**src/rtl/vram_arb_pkg.sv**
```systemverilog
// Shared types for the VRAM arbiter: FSM states, grant owner and the RAM read latency.
package vram_arb_pkg;

    typedef enum logic [1:0] {
        ST_IDLE,
        ST_ISSUE,
        ST_WAIT,
        ST_ACK
    } state_e;

    typedef enum logic {
        GNT_VID,
        GNT_CPU
    } gnt_e;

    // Cycles from the RAM sampling its address to ram_rdata being valid.
    localparam int RAM_RD_LAT = 1;

endpackage

```
**src/rtl/vram_arbiter_if.sv**
```systemverilog
// Video fetch, CPU bus and RAM primitive signals of the VRAM arbiter.
interface vram_arbiter_if #(
    parameter int AW = 13,
    parameter int DW = 8
);

    logic          vid_req;
    logic [AW-1:0] vid_addr;
    logic          vid_ack;
    logic [DW-1:0] vid_rdata;

    logic          cpu_req;
    logic          cpu_we;
    logic [AW-1:0] cpu_addr;
    logic [DW-1:0] cpu_wdata;
    logic          cpu_ack;
    logic [DW-1:0] cpu_rdata;

    logic [AW-1:0] ram_addr;
    logic          ram_we;
    logic [DW-1:0] ram_wdata;
    logic [DW-1:0] ram_rdata;

    // Arbiter side.
    modport slave (
        input  vid_req, vid_addr,
        output vid_ack, vid_rdata,
        input  cpu_req, cpu_we, cpu_addr, cpu_wdata,
        output cpu_ack, cpu_rdata,
        output ram_addr, ram_we, ram_wdata,
        input  ram_rdata
    );

    // Requesters and RAM primitive side.
    modport master (
        output vid_req, vid_addr,
        input  vid_ack, vid_rdata,
        output cpu_req, cpu_we, cpu_addr, cpu_wdata,
        input  cpu_ack, cpu_rdata,
        input  ram_addr, ram_we, ram_wdata,
        output ram_rdata
    );

endinterface

```
**src/rtl/vram_arbiter.sv**
```systemverilog
// Shares the single-port VRAM between the video fetcher (priority) and the CPU;
// a starvation counter lets the CPU win once after CPU_MAX_WAIT lost arbitrations.
module vram_arbiter
    import vram_arb_pkg::*;
#(
    parameter int AW           = 13,
    parameter int DW           = 8,
    parameter int CPU_MAX_WAIT = 4
) (
    input  logic          clk,
    input  logic          reset,
    vram_arbiter_if.slave bus,
    output logic          busy
);

    localparam int            SW         = (CPU_MAX_WAIT > 0) ? $clog2(CPU_MAX_WAIT + 1) : 1;
    localparam logic [SW-1:0] STARVE_MAX = SW'(CPU_MAX_WAIT);

    state_e        state_q, state_d;
    gnt_e          gnt_q, gnt_d;
    logic [SW-1:0] starve_q, starve_d;
    logic          wr_q, wr_d;
    logic [AW-1:0] ram_addr_q, ram_addr_d;
    logic          ram_we_q, ram_we_d;
    logic [DW-1:0] ram_wdata_q, ram_wdata_d;
    logic [DW-1:0] vid_rdata_q, vid_rdata_d;
    logic [DW-1:0] cpu_rdata_q, cpu_rdata_d;
    logic          cpu_wins;

    // NOTE: every variable gets a default at the top so no path through the case infers a latch.
    always_comb begin
        state_d     = state_q;
        gnt_d       = gnt_q;
        starve_d    = starve_q;
        wr_d        = wr_q;
        ram_addr_d  = ram_addr_q;
        ram_we_d    = 1'b0;
        ram_wdata_d = ram_wdata_q;
        vid_rdata_d = vid_rdata_q;
        cpu_rdata_d = cpu_rdata_q;
        cpu_wins    = bus.cpu_req && (!bus.vid_req || (starve_q >= STARVE_MAX));

        unique case (state_q)
            ST_IDLE: begin
                if (bus.vid_req || bus.cpu_req) begin
                    state_d     = ST_ISSUE;
                    ram_wdata_d = bus.cpu_wdata;
                    if (cpu_wins) begin
                        gnt_d      = GNT_CPU;
                        ram_addr_d = bus.cpu_addr;
                        ram_we_d   = bus.cpu_we;
                        wr_d       = bus.cpu_we;
                        starve_d   = '0;
                    end else begin
                        gnt_d      = GNT_VID;
                        ram_addr_d = bus.vid_addr;
                        wr_d       = 1'b0;
                        // A lost arbitration only counts while the CPU is actually waiting.
                        if (bus.cpu_req && (starve_q < STARVE_MAX)) begin
                            starve_d = starve_q + 1'b1;
                        end
                    end
                end
            end
            ST_ISSUE: state_d = ST_WAIT;
            ST_WAIT: begin
                state_d = ST_ACK;
                if (gnt_q == GNT_VID) begin
                    vid_rdata_d = bus.ram_rdata;
                end else if (!wr_q) begin
                    cpu_rdata_d = bus.ram_rdata;
                end
            end
            ST_ACK:  state_d = ST_IDLE;
            default: state_d = ST_IDLE;
        endcase
    end

    // NOTE: sequential state uses non-blocking assignments so all registers sample pre-edge values.
    always_ff @(posedge clk) begin
        if (reset) begin
            state_q     <= ST_IDLE;
            gnt_q       <= GNT_VID;
            starve_q    <= '0;
            wr_q        <= 1'b0;
            ram_addr_q  <= '0;
            ram_we_q    <= 1'b0;
            ram_wdata_q <= '0;
            vid_rdata_q <= '0;
            cpu_rdata_q <= '0;
        end else begin
            state_q     <= state_d;
            gnt_q       <= gnt_d;
            starve_q    <= starve_d;
            wr_q        <= wr_d;
            ram_addr_q  <= ram_addr_d;
            ram_we_q    <= ram_we_d;
            ram_wdata_q <= ram_wdata_d;
            vid_rdata_q <= vid_rdata_d;
            cpu_rdata_q <= cpu_rdata_d;
        end
    end

    assign bus.ram_addr  = ram_addr_q;
    assign bus.ram_we    = ram_we_q;
    assign bus.ram_wdata = ram_wdata_q;
    assign bus.vid_rdata = vid_rdata_q;
    assign bus.cpu_rdata = cpu_rdata_q;
    assign bus.vid_ack   = (state_q == ST_ACK) && (gnt_q == GNT_VID);
    assign bus.cpu_ack   = (state_q == ST_ACK) && (gnt_q == GNT_CPU);
    assign busy          = (state_q != ST_IDLE);

endmodule

```
**src/flat_wrapper.sv**
```systemverilog
// flat-port wrapper written by rule: the top's interface ports become plain ports
module vram_arbiter_flat import vram_arb_pkg::*;
#(
    parameter int AW           = 13,
    parameter int DW           = 8,
    parameter int CPU_MAX_WAIT = 4
)
  (clk, reset, busy, bus_vid_req, bus_vid_addr, bus_vid_ack, bus_vid_rdata, bus_cpu_req, bus_cpu_we, bus_cpu_addr, bus_cpu_wdata, bus_cpu_ack, bus_cpu_rdata, bus_ram_addr, bus_ram_we, bus_ram_wdata, bus_ram_rdata);
  vram_arbiter_if #(.AW(AW), .DW(DW)) bus_i ();
  input  logic clk;
  input  logic reset;
  output logic busy;
  input wire logic [$bits(bus_i.vid_req)-1:0] bus_vid_req;
  input wire logic [$bits(bus_i.vid_addr)-1:0] bus_vid_addr;
  output wire logic [$bits(bus_i.vid_ack)-1:0] bus_vid_ack;
  output wire logic [$bits(bus_i.vid_rdata)-1:0] bus_vid_rdata;
  input wire logic [$bits(bus_i.cpu_req)-1:0] bus_cpu_req;
  input wire logic [$bits(bus_i.cpu_we)-1:0] bus_cpu_we;
  input wire logic [$bits(bus_i.cpu_addr)-1:0] bus_cpu_addr;
  input wire logic [$bits(bus_i.cpu_wdata)-1:0] bus_cpu_wdata;
  output wire logic [$bits(bus_i.cpu_ack)-1:0] bus_cpu_ack;
  output wire logic [$bits(bus_i.cpu_rdata)-1:0] bus_cpu_rdata;
  output wire logic [$bits(bus_i.ram_addr)-1:0] bus_ram_addr;
  output wire logic [$bits(bus_i.ram_we)-1:0] bus_ram_we;
  output wire logic [$bits(bus_i.ram_wdata)-1:0] bus_ram_wdata;
  input wire logic [$bits(bus_i.ram_rdata)-1:0] bus_ram_rdata;
  assign bus_i.vid_req = bus_vid_req;
  assign bus_i.vid_addr = bus_vid_addr;
  assign bus_vid_ack = bus_i.vid_ack;
  assign bus_vid_rdata = bus_i.vid_rdata;
  assign bus_i.cpu_req = bus_cpu_req;
  assign bus_i.cpu_we = bus_cpu_we;
  assign bus_i.cpu_addr = bus_cpu_addr;
  assign bus_i.cpu_wdata = bus_cpu_wdata;
  assign bus_cpu_ack = bus_i.cpu_ack;
  assign bus_cpu_rdata = bus_i.cpu_rdata;
  assign bus_ram_addr = bus_i.ram_addr;
  assign bus_ram_we = bus_i.ram_we;
  assign bus_ram_wdata = bus_i.ram_wdata;
  assign bus_i.ram_rdata = bus_ram_rdata;
  vram_arbiter #(.AW(AW), .DW(DW), .CPU_MAX_WAIT(CPU_MAX_WAIT)) u_core (.clk(clk), .reset(reset), .bus(bus_i), .busy(busy));
endmodule
```
**config.mk**
```make
export PLATFORM = asap7
export DESIGN_NAME = vram_arbiter_flat
export DESIGN_NICKNAME = d
export VERILOG_FILES = /design/src/rtl/vram_arb_pkg.sv /design/src/rtl/vram_arbiter_if.sv /design/src/rtl/vram_arbiter.sv /design/src/flat_wrapper.sv
export SDC_FILE = /design/constraint.sdc
export NUM_CORES = 1
export LEC_CHECK = 0
export ABC_CLOCK_PERIOD_IN_PS = 330
export BUFFER_PORTS_ARGS = -buffer_cell BUFx2_ASAP7_75t_R
export CORE_MARGIN = 3
export CORE_UTILIZATION = 40
export CORNER = WC
export CTS_BUF_LIST = BUFx4_ASAP7_75t_R
export CTS_CLUSTER_DIAMETER = 10
export DETAILED_ROUTE_END_ITERATION = 16
export PLACE_DENSITY = 0.73
export SLEW_MARGIN = 20
export SYNTH_ARGS = -nofsm -noshare
export SYNTH_HDL_FRONTEND = slang
export SYNTH_SLANG_ARGS = --single-unit
```
**constraint.sdc**
```tcl
# times in ps, capacitances in fF
create_clock -name clk -period 330 [get_ports clk]
set_input_delay 66 -clock clk [delete_from_list [all_inputs] [get_ports clk]]
set_output_delay 66 -clock clk [all_outputs]
set_load 3 [all_outputs]
```
Word level (Yosys, flattened, before mapping)
Cells that the tools add are included.
Widths: inputs -> output; s select.
{ "totals": {"input_bits": 47, "register_bits": 45} }
{ "op_classes": {"magnitude_cmp": 2, "n_addsub": 1, "reduce_logical": 15, "bitwise_logic": 4, "n_eq_ne": 4, "n_mux": 7} }
{ "op_table": {"columns": ["operator", "n"], "rows": [
  ["$mux 13", 1],
  ["$pmux 2 s4", 1],
  ["$mux 3", 2],
  ["$reduce_and 3->1", 2],
  ["$eq 2x2->1 const B", 2],
  ["$logic_and 1x1->1", 4],
  ["$not 1->1", 4],
  ["$reduce_and 2->1", 2],
  ["$reduce_bool 2->1", 2],
  ["$add 3x1->3 const B", 1],
  ["$ge 3x3->1 const B", 1],
  ["$lt 3x3->1 const B", 1],
  ["$reduce_or 3->1", 1],
  ["$eq 2x1->1 const B", 1],
  ["$logic_not 2->1", 1],
  ["$logic_or 1x1->1", 2],
  ["$mux 1", 2],
  ["$mux 2", 1],
  ["$ne 2x1->1 const B", 1],
  ["$logic_not 1->1", 1]
]} }

Longest topological paths before layout
Gate-level depths: netlist of run 1.
{ "depth": {"word_depth": 5, "mapped_depth": 5, "depth_no_buf": 4} }

Least setup slack after synthesis of run 1
Ideal clock, no wire load.
{ "synth_path": {"path_kind": "reg2reg", "start": "register u_core.state_q[0]", "end": "register u_core.ram_addr_q[4], in the netlist u_core.bus.ram_addr[4]", "period_less_slack_ps": 354.9, "arrival_ps": 326.7, "path_stages_with_launch": 6, "n_path_buf": 2, "setup_ps": 28.2, "path_slack_ps": -24.9, "cell_sequence": "DFFHQNx1 OA211x2 BUFx3 BUFx4f OAI21x1 OA21x2"} }
{ "synth_between": {"elab_chain_len": 2} }
{ "synth_lines": {"columns": ["element", "line_no", "source"], "rows": [
  ["start, declared", "vram_arbiter.sv:19", "state_e state_q, state_d;"],
  ["start signal, assigned", "vram_arbiter.sv:92", "state_q <= state_d;"],
  ["$logic_not 2->1", "vram_arbiter.sv:43", "unique case (state_q)"],
  ["$reduce_and 2->1 (no source line)", null, null],
  ["end signal, assigned", "vram_arbiter.sv:96", "ram_addr_q <= ram_addr_d;"],
  ["end, declared", "vram_arbiter.sv:23", "logic [AW-1:0] ram_addr_q, ram_addr_d;"]
]} }
No other way between the ends.
A chain may end at the register's enable or synchronous reset.

Worst setup path after layout of run 1
{ "layout_path": {"start": "register u_core.state_q[0]", "end": "output bus_cpu_ack"} }
{ "layout_between": {"elab_chain_len": 2} }
{ "layout_lines": {"columns": ["element", "line_no", "source"], "rows": [
  ["$eq 2x2->1", "vram_arbiter.sv:110", "assign bus.cpu_ack = (state_q == ST_ACK) && (gnt_q == GNT_CPU);"],
  ["$logic_and 1x1->1", "vram_arbiter.sv:110", null],
  ["end, declared", "flat_wrapper.sv:21", "output wire logic [$bits(bus_i.cpu_ack)-1:0] bus_cpu_ack;"]
]} }
No other way between the ends.

==> flow_metrics.py, run 1 <==
metrics = {
    "outcome": {
        "status": "complete, but fails checks",
        "failed_checks": "negative setup slack",
    },
    "routing": {
        "top_layer": "M5",
        "routedWlPerCell_um": 2.05,
        "routed-wl-m3_um": 305,
        "drt_first_pass_iters": 3,
        "wl_m2_um": 290,
        "ant_nets": 0,
        "dr_total_vias": 2502,
        "wirelength_um": 835,
        "via_per_inst": 6.15,
        "drc": 0,
        "drtIter0Drc": 71,
        "route.m4.wl_um": 198,
    },
    "critical_path": {
        "worstSetupEndpointType": "output pin",
        "critical_path_class": "flop to output pin",
        "rrSetupSlack_ps": 8,
        "crit_path_max_fanout": 4,
        "ff2ff_path_depth": 6,
        "reg2reg_from": "u_core.state_q[1]",
        "cp-start-kind": "flop",
        "timing.rr.end": "u_core.starve_q[2]",
        "crit_arrival_ps": 304,
        "worstPathRequired_ps": 264,
    },
    "clock_network": {
        "cts_buffer_depth": 2,
        "root_buffer": "BUFx4",
        "clkTransAtPathRegs_ps": 39,
        "cts_max_level": 2,
        "numCtsBuffers": 5,
        "cts.sinks": 45,
        "clk_latency_ps": 81,
        "cts_tree": "done",
        "hold_buffers": 0,
    },
    "placed_design": {
        "dpl.cell_count": 395,
        "gp_congestion": 0.543,
        "dpl_cell_area_um2": 39.8,
        "dp_hpwl_um": 685,
        "io_buffers": 87,
    },
    "synthesis": {
        "synth_seq_cells": 45,
        "netlist.area_leader.share_pct": 39.8,
        "avgSynthCellArea_um2": 0.125,
        "synth_cells": 263,
        "netlist_area_um2": 32.9,
        "yosysTopAreaCell": "DFFHQNx1",
        "ys.flop_type": "DFFHQNx1",
        "seq_area_frac_synth_pct": 39.8,
        "synth_area_leaders": "DFFHQNx1 40%, OA21x2 13%, OA211x2 6.4%",
        "synth_commonest_cells": "47 x INVx1, 45 x DFFHQNx1, 41 x OA21x2",
        "synthArstFlopShare_pct": 0,
        "yosys_warnings": 1,
        "synth_fp_nets": 310,
        "synth_cell_types": 29,
        "yosysMostFrequentCell": "INVx1",
    },
    "floorplan": {
        "ios": 88,
        "dieWidth_um": 15.1,
        "start_util_pct": 42.3,
        "dieArea_um2": 227,
        "num_rows": 32,
        "core_area_um2": 77.9,
        "dieHeight_um": 15.1,
    },
    "sta": {
        "finalClockSkew_ps": 5.28,
        "max-slew-margin-rel_pct": 58.4,
        "layout_setup_ws_ps": -40.1,
        "rsz0062_at_grt": "yes",
        "drv_slew": 0,
        "setup_violations": 3,
        "max_freq_mhz": 2700,
        "worst_slew_pin_slew_ps": 133,
        "period_minus_slack_ps": 370,
        "hold_viol_final": 0,
        "final.period_utilization_pct": 112,
    },
    "worst_hold_path": {
        "min_path_cells": 2,
        "hold_start": "bus_cpu_wdata[6]",
        "hold_end": "u_core.bus.ram_wdata[6]",
        "hold_class": "input pin to flop",
    },
    "pwr": {
        "peakVddDrop_mv": 1.98,
        "powerDensity_mw_per_mm2": 7490,
        "p_leak_nw": 501,
    },
    "grt": {
        "grtUsageTotal_pct": 4.43,
        "grt_pass1_vias": 2405,
        "grt_max_degree": 20,
        "grt_overflow": 0,
        "grt_pass1_wl_um": 1280,
    },
    "layout": {
        "drive_gt1_share_pct": 53.6,
        "area_growth_pct": 24.8,
        "fin_area_um2": 41.1,
        "nets": 390,
        "final_cells": 407,
        "diodes": 0,
    },
    "flow_run": {
        "maxCapViolCount": 0,
    },
}
## worst max-delay path, stage by stage (launching register included)
cell	delay, ps
DFFHQNx1	90
BUFx3	44
OR3x1	46
INVx1	14
BUFx3	30
## per-layer routing
| metal | vias up | GRT usage (%) |
|---|---|---|
| M5 | 0 | 1.52 |
| M6 | 0 | 0 |
| M4 | 32 | 5.69 |
| M2 | 1279 | 8.20 |
| M3 | 151 | 6.82 |
| M7 | - | 0 |
| M1 | 1040 | - |
## worst max-delay path by stage
stage,from,end,cells after the start
after global placement,bus_cpu_req,u_core.bus.ram_addr[5],5
after CTS,u_core.state_q[0],bus_cpu_ack,4
after floorplan,u_core.state_q[0],u_core.wr_q,5
final,u_core.state_q[0],bus_cpu_ack,4
after detailed placement,bus_cpu_req,u_core.bus.ram_addr[4],5
after global routing,u_core.state_q[1],bus_vid_ack,3
## state kept, by name (all words and copies together) (netlist names)
register	cells
u_core.bus.vid_rdata	8
u_core.starve_q	3
u_core.wr_q	1
u_core.bus.ram_addr	13
u_core.bus.ram_we	1
u_core.bus.ram_wdata	8
u_core.state_q	2
u_core.bus.cpu_rdata	8
u_core.gnt_q	1
## cell usage in the layout (no fill, tap or decap), drive strengths merged
master	netlist	final
BUF	34	112
INV	49	51
DFFHQN	45	45
OA21	41	41
OA211	18	18
NAND2	14	14
OAI21	13	13
OR5	9	9
OR4	9	9
AO22	8	8
AND3	4	4
AND2	4	4
OR3	3	3
AND4	3	3
NOR2	1	1
AND5	1	1
NOR3	1	1
OR2	1	1
AOI21	1	1
OA31	1	1
AO32	1	1
XOR2	1	1
AO31	1	1
## layout make-up
cell class | count | area (um2)
clock inverter | 2 | 0.131
inverter | 49 | 2.26
multi-input combinational | 135 | 14.8
fill | 430 | 36.8
tap | 64 | 1.87
sequential | 45 | 13.1
clock buffer | 5 | 0.510
timing repair buffer | 107 | 8.38
## timing repair
action                                  CTS  global route
endpoints found under the setup margin    3             4
pin swaps                                 1             1
gates resized for setup                  14             2
setup buffers                             5             1
cloned                                    0             0
## power breakdown
group	switching, mW	internal [mW]
Clock	0.0396	0.0232
Combinational	0.0499	0.0471
Sequential	0.00369	0.144
## logic make-up after synthesis
family / Yosys count / share of synthesized area, %
buffers and inverters: 83 / 15.1
AOI/OAI and AO/OA: 84 / 29.0
DFF: 45 / 39.8
and+or+nand+nor: 50 / 15.6
xor gates and xnor gates: 1 / 0.487
## metrics by stage
stage	power, mW	worst slack [ps]	hold slack [ps]	util [%]	setup TNS (ps)
CTS	0.310	-43.1	11.5	52.7	-113
finish	0.308	-40.1	12.3	52.8	-105
floorplan	0.226	-10.0	79.8	-	-107
global route	0.320	-54.5	7.72	52.8	-153
detailed placement	0.247	12.4	94.5	51.1	0
global placement	0.246	14.5	94.5	51.1	0
No activity file was read; power rests on OpenSTA's default activity.
==> inputs of run 2 (changes only) <==
Settings changed: CORE_ASPECT_RATIO set to 1.4.
==> flow_metrics.py, run 2 (synthesized netlist as in run 1, its figures left out) <==
metrics = {
    "critical_path": {
        "worstPathRequired_ps": 264,
        "critical_path_class": "flop to output pin",
        "ff2ff_path_depth": 6,
        "worstSetupEndpointType": "output pin",
        "cp-start-kind": "flop",
        "timing.rr.end": "u_core.starve_q[2]",
        "rrSetupSlack_ps": 9,
        "reg2reg_from": "u_core.state_q[0]",
        "crit_arrival_ps": 303,
        "crit_path_max_fanout": 6,
    },
    "layout": {
        "final_cell_mix": "94 x BUFx2, 46 x INVx1, 45 x DFFHQNx1, 41 x OA21x2, 18 x OA211x2",
        "largest_register_ffs": 13,
        "area_growth_pct": 26.1,
        "final_common_cell": "BUFx2",
        "drive_gt1_share_pct": 53.9,
        "nets": 389,
        "diodes": 0,
        "fin_area_um2": 41.5,
    },
    "grt": {
        "grt_max_degree": 19,
        "grt_overflow": 0,
        "grt_pass1_vias": 2457,
        "grt_pass1_wl_um": 1270,
        "grtUsageTotal_pct": 4.37,
    },
    "routing": {
        "ant_nets": 0,
        "routedWlPerCell_um": 2.00,
        "drt_first_pass_iters": 4,
        "dr_total_vias": 2500,
        "wirelength_um": 836,
        "drtIter0Drc": 77,
        "via_per_inst": 5.97,
        "drc": 0,
    },
    "clock_network": {
        "cts_buffer_depth": 2,
        "clk_latency_ps": 83,
        "root_buffer": "BUFx4",
        "hold_buffers": 0,
        "cts.sinks": 45,
        "cts_max_level": 2,
        "cts_tree": "done",
        "clkTransAtPathRegs_ps": 39,
        "numCtsBuffers": 5,
    },
    "flow_run": {
        "maxCapViolCount": 0,
    },
    "sta": {
        "max_freq_mhz": 2710,
        "period_minus_slack_ps": 369,
        "final.period_utilization_pct": 112,
        "rsz0062_at_grt": "yes",
        "drv_slew": 0,
        "max-slew-margin-rel_pct": 66.8,
        "hold_viol_final": 0,
        "tns_ps": -99.1,
        "layout_setup_ws_ps": -39.2,
        "worst_slew_pin_slew_ps": 106,
        "finalClockSkew_ps": 5.67,
        "setup_violations": 3,
    },
    "floorplan": {
        "start_util_pct": 42.2,
        "dieHeight_um": 16.7,
        "num_rows": 38,
        "core_area_um2": 78.1,
        "dieWidth_um": 13.7,
        "ios": 88,
        "dieArea_um2": 229,
    },
    "worst_hold_path": {
        "hold_end": "u_core.bus.ram_wdata[3]",
        "min_path_cells": 2,
        "hold_start": "bus_cpu_wdata[3]",
        "hold_class": "input pin to flop",
    },
    "placed_design": {
        "dpl_cell_area_um2": 40.2,
        "gp_congestion": 0.537,
        "io_buffers": 87,
        "dp_hpwl_um": 692,
    },
    "pwr": {
        "p_leak_nw": 502,
        "peakVddDrop_mv": 1.88,
        "powerDensity_mw_per_mm2": 7510,
    },
    "outcome": {
        "failed_checks": "negative setup slack",
        "status": "complete, but fails checks",
    },
}
run 2: cell count changes in the layout (fill, tap and decap cells not counted):
cell / before / now
BUFx2: 95 / 94
BUFx4f: 0 / 1
INVx2: 1 / 2
INVx8: 0 / 1
BUFx4: 5 / 6
INVx5: 2 / 1
BUFx6f: 7 / 6
INVx1: 47 / 46
run 2: repair_timing:
item                                    CTS  global route
hold endpoints to repair                  0             0
setup buffers                             3             1
endpoints found under the setup margin    3             4
resized for setup                        13             3
run 2: final cells by class:
type,count,area [um2]
Clock buffer,6,0.612
Tap cell,76,2.22
Multi-Input combinational cell,135,14.8
Fill cell,421,36.6
Sequential cell,45,13.1
Clock inverter,2,0.131
Timing Repair Buffer,106,8.28
Inverter,49,2.32
run 2: worst max path at each step:
stage | start | end | slack, ps | cells after the start
6_report | u_core.state_q[0] | bus_cpu_ack | -39 | 4
5_1_grt | u_core.state_q[0] | bus_cpu_ack | -54 | 4
4_1_cts | u_core.state_q[0] | bus_vid_ack | -44 | 4
3_5_place_dp | u_core.state_q[1] | u_core.bus.cpu_rdata[3] | 12 | 4
3_3_place_gp | u_core.state_q[0] | bus_vid_ack | 14 | 4
2_1_floorplan | u_core.state_q[0] | u_core.wr_q | -10 | 5
run 2: routing by layer:
metal,GRT usage (%),wire length [um]
M7,0,0
M6,0,0
M5,2.16,55
M3,7.04,322
M2,7.27,253
M4,5.61,205
run 2: worst max-delay path, stage by stage, from the launching register on:
cell	delay (ps)
DFFHQNx1	90
BUFx6f	41
OR3x1	44
INVx1	14
BUFx3	30
run 2: through the flow:
stage	hold WS [ps]	util, %	worst slack (ps)	instances	total power [mW]
CTS	10.3	53.0	-43.8	418	0.315
floorplan	79.8	-	-10.0	263	0.226
finish	13.5	53.2	-39.2	419	0.312
global placement	94.6	51.4	13.7	407	0.246
global route	7.84	53.2	-54.3	419	0.324
detailed placement	94.4	51.4	11.6	407	0.247
run 2: report_power, final:
part	internal [mW]	switching, mW
Sequential	0.144	0.00348
Combinational	0.0463	0.0504
Clock	0.0273	0.0400
Total	0.217	0.0939
